### config.mk
export PLATFORM = asap7
export DESIGN_NAME = lfsr_9bit
export DESIGN_NICKNAME = d
export VERILOG_FILES = /design/src/rtl/lfsr_9bit.sv
export SDC_FILE = /design/constraint.sdc
export NUM_CORES = 1
export LEC_CHECK = 0
export BUFFER_PORTS_ARGS = -buffer_cell BUFx2_ASAP7_75t_R
export CAP_MARGIN = 40
export CORE_AREA = 1 1 5.2 5.4
export CORNER = BC
export CTS_CLUSTER_DIAMETER = 10
export DETAILED_ROUTE_END_ITERATION = 8
export DIE_AREA = 0 0 6.2 6.4
export PLACE_DENSITY = 0.87
export SYNTH_ARGS = -nofsm -noshare
export SYNTH_HDL_FRONTEND = slang
export SYNTH_SLANG_ARGS = --single-unit
### constraint.sdc
# times in ps, capacitances in fF
create_clock -name clk -period 250 [get_ports clk]
set_input_delay 37.5 -clock clk [delete_from_list [all_inputs] [get_ports clk]]
set_output_delay 37.5 -clock clk [all_outputs]
set_load 1 [all_outputs]
### src/rtl/lfsr_9bit.sv
// ---------------------------------------------------------------------------
// lfsr_9bit
//
// Free-running 9-bit maximal-length XNOR Fibonacci LFSR. It supplies the
// pseudo-random value that the computer player of the Tug-of-War game
// compares against its difficulty threshold.
//
// Polynomial x^9 + x^5 + 1 in XNOR form. The sequence has a period of
// 511 states. All-ones (9'h1FF) is the single lock-up state and is never
// entered.
//
// Optional feature (compile-time macro LFSR_PERIOD_TRACK_EN):
//   Adds period tracking. step_count counts enabled steps since the last
//   start point, which is RESET_VALUE after reset or the effective seed
//   after a load. period_wrap pulses for one cycle, aligned with Q, when Q
//   returns to the start point.
//
// Parameters:
//   RESET_VALUE  state loaded on reset (must not be 9'h1FF)
//
// Ports:
//   clk          in   system clock, all logic on the rising edge
//   reset        in   synchronous active-low reset
//   en           in   step enable, 1 = advance one state per cycle
//   load         in   synchronous seed-load strobe (overrides en)
//   seed         in   [8:0] seed value for load
//   Q            out  [8:0] current LFSR state (registered)
//   period_wrap  out  one-cycle wrap pulse      (LFSR_PERIOD_TRACK_EN only)
//   step_count   out  [8:0] steps since start    (LFSR_PERIOD_TRACK_EN only)
// ---------------------------------------------------------------------------
module lfsr_9bit #(
    parameter logic [8:0] RESET_VALUE = 9'h000
) (
    input  logic       clk,
    input  logic       reset,
    input  logic       en,
    input  logic       load,
    input  logic [8:0] seed,
    output logic [8:0] Q
`ifdef LFSR_PERIOD_TRACK_EN
    ,
    output logic       period_wrap,
    output logic [8:0] step_count
`endif
);

    localparam logic [8:0] LOCKUP = 9'h1FF;

    logic [8:0] next_q;    // state after one enabled step
    logic [8:0] seed_eff;  // seed with the lock-up value replaced

    // NOTE: every signal driven here gets a value on every path, so no
    // latch is inferred; use blocking '=' in combinational blocks.
    always_comb begin
        next_q   = {Q[7:0], ~(Q[8] ^ Q[4])};
        seed_eff = seed;
        // The XNOR form stalls forever in all-ones; step out of it to zero.
        if (Q == LOCKUP) begin
            next_q = 9'h000;
        end
        if (seed == LOCKUP) begin
            seed_eff = 9'h000;
        end
    end

    // Priority: reset > load > en > hold.
    // NOTE: sequential state uses non-blocking '<=' so every register
    // samples the values from before the edge.
    always_ff @(posedge clk) begin
        if (!reset) begin
            Q <= RESET_VALUE;
        end else if (load) begin
            Q <= seed_eff;
        end else if (en) begin
            Q <= next_q;
        end
    end

`ifdef LFSR_PERIOD_TRACK_EN
    logic [8:0] start_point;  // value Q held when the current period began

    // The wrap is detected on the step that lands back on the start point,
    // so the registered pulse lines up with Q showing that value. The
    // counter clears on that same edge, so it reads 0 during the pulse.
    always_ff @(posedge clk) begin
        if (!reset) begin
            start_point <= RESET_VALUE;
            step_count  <= 9'd0;
            period_wrap <= 1'b0;
        end else if (load) begin
            start_point <= seed_eff;
            step_count  <= 9'd0;
            period_wrap <= 1'b0;
        end else if (en) begin
            if (next_q == start_point) begin
                step_count  <= 9'd0;
                period_wrap <= 1'b1;
            end else begin
                step_count  <= step_count + 9'd1;
                period_wrap <= 1'b0;
            end
        end else begin
            period_wrap <= 1'b0;
        end
    end
`endif

endmodule

==> metrics.txt, run 1 <==
n_diodes 0; Setup crit start kind flip-flop; TritonCTS buffer count 3; Synth top area share 31.4%; most instantiated library cell after synthesis INVx1; Fin Clk Skew 1.40 ps; Worst-Skew Late Latency 29 ps; simple-gate share of the synthesized area 21.1%; synthesized netlist cell count 69; Final Cycle Share 59.9%; Pleak 5.12 nW; H-tree Lvls 1; Yosys top cell by area DFFHQNx1; Synth-to-Final Area Change 29.3%; gpl congestion 0.470; post-CTS setup buffer count 0; Largest register FFs 9; Biggest register Q; async set or reset register ratio after synthesis 0%; worst-margin pin slew 67.0 ps; Final Hold Vio Count 0; die width 6.20 µm; Worst Path Arrival 177 ps; Chip Height 6.40 µm; Final Setup Violations 0; total design power 139 µW; First-pass DRT Iterations 2; overall global routing resource usage 5.81%; post-synth cell types 18; Adder-Cell Fraction of Synth Area 0%; Hold Buf Count CTS 0; post-route design area 10.8 µm²; Vias 708; share of layout cells above drive strength 1 31.9%; Internal 98.2 µW; reg-to-reg startpoint Q[4]; Finished Core Util 60.2%; Largest regs Q (9); Final Instance Count excl. Fillers 123; Worst IR Drop VDD 3.37 mV; Routed Antenna Nets 0; worst setup path class reg2reg; Critical Path End Type flip-flop; min-delay src reset; clock period minus final worst setup slack 150 ps; Layout fillers 117; Relative slew margins 79.1%; DR WL M3 76 µm; RSZ-0062 raised after global routing no; first-pass GRT wire length 282 µm; Layout Nets 105; area of the core 18.0 µm²; status completed; Critical Path Max Stage Delay 49 ps; main combinational cell family by area after synthesis compound AO/OA/AOI/OAI gates; register area share after synthesis 31.4%; vias in the first global route 677; Power Density 12900 nW/µm²; max_cap viols 0; Avg WL per Cell 1.32 µm; post-synthesis compound-gate area fraction 32.1%; XOR/XNOR share of the synthesized area 1.92%; clk buf depth 2; Slew Viols, Final 0; detailed placer's ending HPWL 133 µm; Clock power frac 29.0%; final wirelength 162 µm; Yosys reg bits 9; routed length on M4 18 µm; Post-Place Worst Slack 84.3 ps; sw frac 29.4%; synth top area cells DFFHQNx1 (31%), AOI221x1 (20%), INVx1 (9.9%); DR iter-0 viols 15; Hold Crit Class in2reg; Post-DP Area 10.5 µm²; TNS Setup 0 ps; Worst path slowest cell DFFHQNx1; Gate power share 23.7%; Rows 16; drt drc 0; Initial Util 46.6%; sequential cell fraction of total power 47.3%; WL M2 56 µm; critical path cell sequence OR4x1 -> OR2x2 -> AO32x1 -> OA211x2; Worst Setup SP Q[4]; Sink Count 9; Post-Synthesis Net Count 82; Worst Hold Slack 32.9 ps; Synth Cell Area 8.37 µm²; Vias per Instance 5.76; IO buf count 21; max frequency 6.68 GHz; worst-path maximum fanout 5; I/O pin count 22; Mean Syn Cell Area 0.121 µm²; Required @ worst endpoint 277 ps; list of most frequent post-synthesis cells INVx1 (19), DFFHQNx1 (9), AO21x1 (8), AOI221x1 (8), OR3x1 (8); ys flop type DFFHQNx1; # resized after CTS 0; GRT overflow 0; largest net degree at the start of global routing 20; YS warnings 1; Worst-path clk slew 13 ps; Psw 40.9 µW; Setup WS post-layout 100 ps; Inst Count DP 119; clk root buf BUFx2; full die area 39.7 µm²; CTS tree done
[kinds of logic (layout without fill, tap and decap cells)]
| family | after synthesis | after routing |
|---|---|---|
| and+or+nand+nor | 18 | 18 |
| xor gates and xnor gates | 1 | 1 |
| AOI/OAI and AO/OA | 19 | 19 |
| DFF | 9 | 9 |
| buffers and inverters | 22 | 44 |
[final timing paths]
kind	slack, ps	endpoint	cells after the start
setup / recovery	100	Q[8]	4
hold reg to reg	48	Q[5]	1
setup reg to reg	100	Q[8]	4
hold / removal	33	Q[8]	2
[placed cells by master, fill, tap and decap left out, drive strengths merged, types with 2 or more instances in the layout]
cell type	netlist	routed
OR4	2	2
OR3	8	8
AO32	2	2
NAND2	2	2
DFFHQN	9	9
AND4	2	2
AOI221	8	8
INV	19	19
AO21	8	8
BUF	3	25
[area by class of cell]
cell class	instances	area, µm²	area share [%]
multi-input cells	38	4.61	42.6
flip-flops and latches	9	2.62	24.3
repair buffers	21	1.53	14.2
well taps	32	0.933	8.63
inverters	19	0.831	7.68
clock buffers	4	0.292	2.70
[power by group through the flow]
stage               registers, mW  clock network [mW]  logic, mW
global placement           0.0673                   0     0.0328
detailed placement         0.0674                   0     0.0332
global route               0.0664              0.0423     0.0348
CTS                        0.0658              0.0403     0.0332
finish                     0.0658              0.0403     0.0330
floorplan                  0.0665                   0     0.0230
[routing by layer]
layer / vias up / global-route usage [%] / share of wire [%]
M1: 285 / - / -
M2: 361 / 11.7 / 35
M3: 51 / 10.8 / 47
M4: 11 / 2.16 / 11
M5: 0 / 4.00 / 5.6
M6: 0 / 0 / 0
M7: - / 0 / 0
[worst max-delay path: cells and delay by family (launching register included)]
kind / cells / cell delay (ps)
simple gates: 2 / 54
flops: 1 / 49
compound gates: 2 / 45
(Power assumes the default switching activity.)
==> inputs of run 2 (changes only) <==
CORE_AREA = 1 1 5.5 5.7   (was 1 1 5.2 5.4)
DIE_AREA = 0 0 6.5 6.7   (was 0 0 6.2 6.4)
PLACE_DENSITY = 0.81   (was 0.87)
clock period = 125 ps   (was 250 ps; I/O delays follow)
==> run 2 against run 1 <==
Net effect:
- the run now ends with setup timing unresolved
- critical path type unchanged
- power increased by 110%
- global-route usage fell by 0.70 points
- combinational power rose to 2.8 times the previous value
- sequential power increased by 90%
- final area up 13%
- sequential share of layout area fell by 2.8 points
- critical endpoint is now Q[3]
- count of clock-buffer cells in the layout is the same
- core utilization about the same
==> metrics.txt, run 2 (synthesis results as in run 1) <==
IO buf count 21 (unchanged); Power Density 24200 nW/µm² (+88%); most frequent cells in the layout BUFx2 (24), INVx1 (17), BUFx3 (16), DFFHQNx1 (9); Slew Viols, Final 0 (unchanged); max frequency 7.37 GHz (+10%); TNS Setup -84.7 ps (-84.7 ps); clk root buf BUFx2; min-delay src reset; Hold EP Q[8]; Hold Crit Class in2reg; R2R Setup Slk -11 ps (-111 ps); I/O pin count 22 (unchanged); hold path cells 2 (unchanged); DR WL M3 74 µm (-2.6%); Worst-Skew Late Latency 28 ps (about the same); Hold Buf Count CTS 0 (unchanged); CTS tree done; RSZ-0062 raised after global routing yes; Psw 84.2 µW (+110%); Inst Count DP 135 (+13%); Initial Util 41.2% (-5.4 points); Setup crit start kind flip-flop; Vias 708 (unchanged); worst setup path class reg2reg; sequential cell fraction of total power 42.2% (-5.1 points); DR top layer M5; clk buf depth 2 (unchanged); Sink Count 9 (unchanged); Synth-to-Final Area Change 46.2%; sw frac 28.4% (-0.95 points); GRT overflow 0 (unchanged); First-pass DRT Iterations 2 (unchanged); Gate power share 31.0% (+7.3 points); Clock power frac 26.8% (-2.2 points); Largest register FFs 9 (unchanged); Post-Place Worst Slack -13.8 ps (-98.1 ps); Final Cycle Share 108% (+49 points); Avg WL per Cell 1.16 µm (-12%); Final Hold Vio Count 0 (unchanged); worst-margin pin slew 54.4 ps (-12.7 ps); Largest regs Q (9); Internal 212 µW (+120%); Relative slew margins 83.0% (+4.0 points); Rows 17 (+1); H-tree Lvls 1 (unchanged); Worst Path Arrival 151 ps (-26 ps); Biggest register Q; share of layout cells above drive strength 1 43.4% (+12 points); Chip Height 6.70 µm (+4.7%); Final Setup Violations 9 (+9); DR iter-0 viols 4 (-11); worst reg-to-reg path cell count 4 (unchanged); Required @ worst endpoint 141 ps (-137 ps); Worst-path clk slew 13 ps (about the same); post-route design area 12.2 µm² (+13%); vias in the first global route 731 (+8.0%); Worst IR Drop VDD 6.60 mV (+96%); area of the core 20.3 µm² (+13%); full die area 43.6 µm² (+9.8%); TritonCTS buffer count 3 (unchanged); largest net degree at the start of global routing 15 (-25%); Critical Path End Type flip-flop; detailed placer's ending HPWL 142 µm (+7.1%); Critical Path Max Stage Delay 39 ps (-10 ps); max_cap viols 0 (unchanged); drt drc 0 (unchanged); most common cell after layout, fill and taps aside BUFx2; Vias per Instance 5.06 (-12%); WL M2 60 µm (+7.1%); worst-path maximum fanout 8 (+3); gpl congestion 0.473 (+0.57%); status finished with violations; Worst Hold Slack 14.8 ps (-18.1 ps); reg-to-reg startpoint Q[6]; Reg-to-Reg End Q[3]; Fin Clk Skew 1.49 ps (+0.0894 ps); Worst path slowest cell DFFHQNx1; Post-DP Area 11.8 µm² (+12%); Layout Nets 120 (+14%); critical path cell sequence OR4x1 -> NOR3x1 -> OR3x1 -> AOI221x1; Final Instance Count excl. Fillers 140 (+14%); final wirelength 162 µm (unchanged); first-pass GRT wire length 272 µm (-3.5%); die width 6.50 µm (+4.8%); overall global routing resource usage 5.11% (-0.70 points); clock period minus final worst setup slack 136 ps (-14.1 ps); n_diodes 0 (unchanged); failing checks setup timing; Routed Antenna Nets 0 (unchanged); Setup WS post-layout -10.6 ps (-111 ps); Pleak 6.46 nW (+26%); routed length on M4 17 µm (-5.6%)
## run 2: cell count changes in the layout (fill, tap and decap cells not counted)
cell | before | now
BUFx2 | 25 | 24
BUFx3 | 0 | 16
INVx1 | 19 | 17
INVx2 | 0 | 2
## run 2: timing repair
action                                  CTS  global route
setup buffers                             0             2
endpoints found under the setup margin    9            12
hold endpoints to repair                  0             0
pin swaps                                 4             1
gates resized for setup                   0             3
## run 2: worst max-delay path, delay by kind of cell (launching register included)
kind	cells	cell delay (ps)
AND/OR/NAND/NOR	3	71
flip-flops	1	39
AO/OA/AOI/OAI	1	12
## run 2: cell type report
type / count / area (µm²)
clock buffers: 4 / 0.292
inverters: 19 / 0.860
repair buffers: 36 / 2.86
multi-input cells: 38 / 4.61
well taps: 34 / 0.991
flip-flops and latches: 9 / 2.62
fillers: 117 / 8.09
## run 2: worst max-delay path by stage
stage,startpoint,endpoint,slack [ps],depth (start not counted)
2_1_floorplan,Q[4],Q[8],-21,4
3_3_place_gp,Q[3],Q[8],-12,4
3_5_place_dp,Q[6],Q[8],-14,4
4_1_cts,Q[6],Q[3],-10,4
5_1_grt,Q[6],Q[3],-16,4
6_report,Q[6],Q[3],-11,4
## run 2: stage by stage
stage                     util (%)  power, mW
after floorplan                  -      0.179
after global placement        58.1      0.217
after detailed placement      58.1      0.218
after CTS                     59.5      0.294
after global routing          60.2      0.304
final                         60.2      0.296
## run 2: metal layers
metal | vias to the layer above | track usage [%]
M1 | 315 | -
M2 | 352 | 8.77
M3 | 31 | 10.2
M4 | 10 | 2.53
M5 | 0 | 3.79
M6 | 0 | 0
M7 | - | 0
## run 2: power groups by stage
| stage | logic, mW | registers [mW] | clock network (mW) |
|---|---|---|---|
| finish | 0.0918 | 0.125 | 0.0792 |
| global placement | 0.0891 | 0.128 | 0 |
| floorplan | 0.0463 | 0.133 | 0 |
| CTS | 0.0900 | 0.125 | 0.0793 |
| detailed placement | 0.0899 | 0.128 | 0 |
| global route | 0.0960 | 0.125 | 0.0824 |
==> inputs of run 3 (changes only) <==
MAX_ROUTING_LAYER = M5   (was unset)
==> run 3 against run 2 <==
Net effect:
- the flow still finishes with violations (setup timing)
- power is 2.7% higher
- worst setup slack better by 0.060 ps
- critical path depth stayed put
- critical path type unchanged
- critical endpoint unchanged
- largest power group unchanged
- highest routed layer unchanged
==> metrics.txt, run 3 (synthesis results as in run 1) <==
Pleak 6.89 nW (+6.7%); Hold Buf Count CTS 0 (unchanged); total design power 304 µW (+2.7%); Relative slew margins 83.4% (+0.38 points); RSZ-0062 raised after global routing yes; gpl congestion 0.519 (+9.8%); worst-path maximum fanout 8 (unchanged); largest net degree at the start of global routing 15 (unchanged); Final Hold Vio Count 0 (unchanged); TNS Setup -86.2 ps (-1.43 ps); Setup WS post-layout -10.6 ps (+0.0603 ps); Vias per Instance 5.02 (-0.72%); Routed Antenna Nets 0 (unchanged); Worst Path Arrival 152 ps (about the same); I/O pin count 22 (unchanged); Sink Count 9 (unchanged); Layout fillers 122 (+4.3%); detailed placer's ending HPWL 149 µm (+4.9%); status finished with violations; Avg WL per Cell 1.17 µm (+1.4%); worst setup path class reg2reg; max_cap viols 0 (unchanged); H-tree Lvls 1 (unchanged); clock period minus final worst setup slack 136 ps (-0.0603 ps); worst-margin pin slew 53.1 ps (-1.23 ps); Setup crit start kind flip-flop; Slew Viols, Final 0 (unchanged); max frequency 7.38 GHz (about the same); Worst-path clk slew 12 ps (about the same); n_diodes 0 (unchanged); failing checks setup timing; most frequent cells in the layout BUFx2 (22), BUFx3 (22), INVx1 (17), DFFHQNx1 (9); vias in the first global route 736 (+0.68%); Critical Path End Type flip-flop; drt drc 0 (unchanged); Largest register FFs 9 (unchanged); IO buf count 21 (unchanged); TritonCTS buffer count 3 (unchanged); Synth-to-Final Area Change 50.7%; Required @ worst endpoint 141 ps (about the same); first-pass GRT wire length 287 µm (+5.5%); Inst Count DP 135 (unchanged); full die area 43.6 µm² (unchanged); Largest regs Q (9); Biggest register Q; CTS tree done; Vias 723 (+2.1%); Worst IR Drop VDD 8.77 mV (+33%); Final Instance Count excl. Fillers 144 (+2.9%); Rows 17 (unchanged); die width 6.50 µm (unchanged); Fin Clk Skew 1.41 ps (-0.0736 ps); Initial Util 41.2% (unchanged); Final Cycle Share 108% (about the same); Power Density 24100 nW/µm² (-0.41%); clk root buf BUFx2; GRT overflow 0 (unchanged); DR iter-0 viols 3 (-1); First-pass DRT Iterations 4 (+2); Worst-Skew Late Latency 29 ps (about the same); Chip Height 6.70 µm (unchanged); area of the core 20.3 µm² (unchanged); clk buf depth 2 (unchanged); final wirelength 169 µm (+4.3%); Layout Nets 124 (+3.3%); share of layout cells above drive strength 1 45.5% (+2.1 points); Final Setup Violations 9 (unchanged); overall global routing resource usage 7.07% (+2.0 points); Hold Crit Class in2reg
==> run 3: changes by cell type in the layout (fill, tap and decap cells not counted) <==
cell,before,now
BUFx3,16,22
BUFx2,24,22
==> run 3: final timing paths <==
| check | from | end | slack [ps] | cells after the start |
|---|---|---|---|---|
| worst max-delay path | Q[6] | Q[3] | -11 | 4 |
| worst min-delay path | reset | Q[8] | 15 | 2 |
| worst max register to register | Q[6] | Q[3] | -11 | 4 |
| worst min register to register | Q[7] | Q[7] | 48 | 1 |
==> run 3: layout make-up <==
class                   instances  area, µm²  area share [%]
repair buffers                 40       3.24            25.7
flip-flops and latches          9       2.62            20.8
inverters                      19      0.860            6.82
clock buffers                   4      0.292            2.31
well taps                      34      0.991            7.86
multi-input cells              38       4.61            36.5
==> run 3: metrics by stage <==
| stage | area [µm²] | hold WS, ps | setup WS, ps | utilization, % |
|---|---|---|---|---|
| final | 12.6 | 14.6 | -10.6 | 62.1 |
| after global routing | 12.6 | 13.7 | -15.5 | 62.1 |
| after CTS | 12.1 | 14.9 | -9.67 | 59.5 |
| after detailed placement | 11.8 | 46.6 | -13.9 | 58.1 |
| after global placement | 11.8 | 45.9 | -11.9 | 58.1 |
| after floorplan | 8.37 | 32.6 | -21.1 | - |
==> run 3: routing by layer <==
layer | GRT usage [%] | wire length, µm
M3 | 10.8 | 84
M6 | - | 0
M4 | 2.04 | 15
M2 | 10.3 | 62
M5 | 3.49 | 6
M7 | - | 0
==> run 3: what timing repair did <==
item                       CTS  global route
pin swaps                    3             3
gates resized for setup      0             5
setup buffers                0             5
setup endpoints to repair    9            15
==> run 3: where the power goes <==
group	total (mW)	leakage, nW	internal (mW)	switching, mW
combinational	0.0986	5.28	0.0557	0.0429
sequential	0.125	1.44	0.119	0.00591
clock	0.0802	0.174	0.0423	0.0379
==> run 3: worst max-delay path: stages, from the launching register on <==
cell and delay, ps:
DFFHQNx1 39, OR4x1 18, NOR3x1 25, OR3x1 27
AOI221x1 12
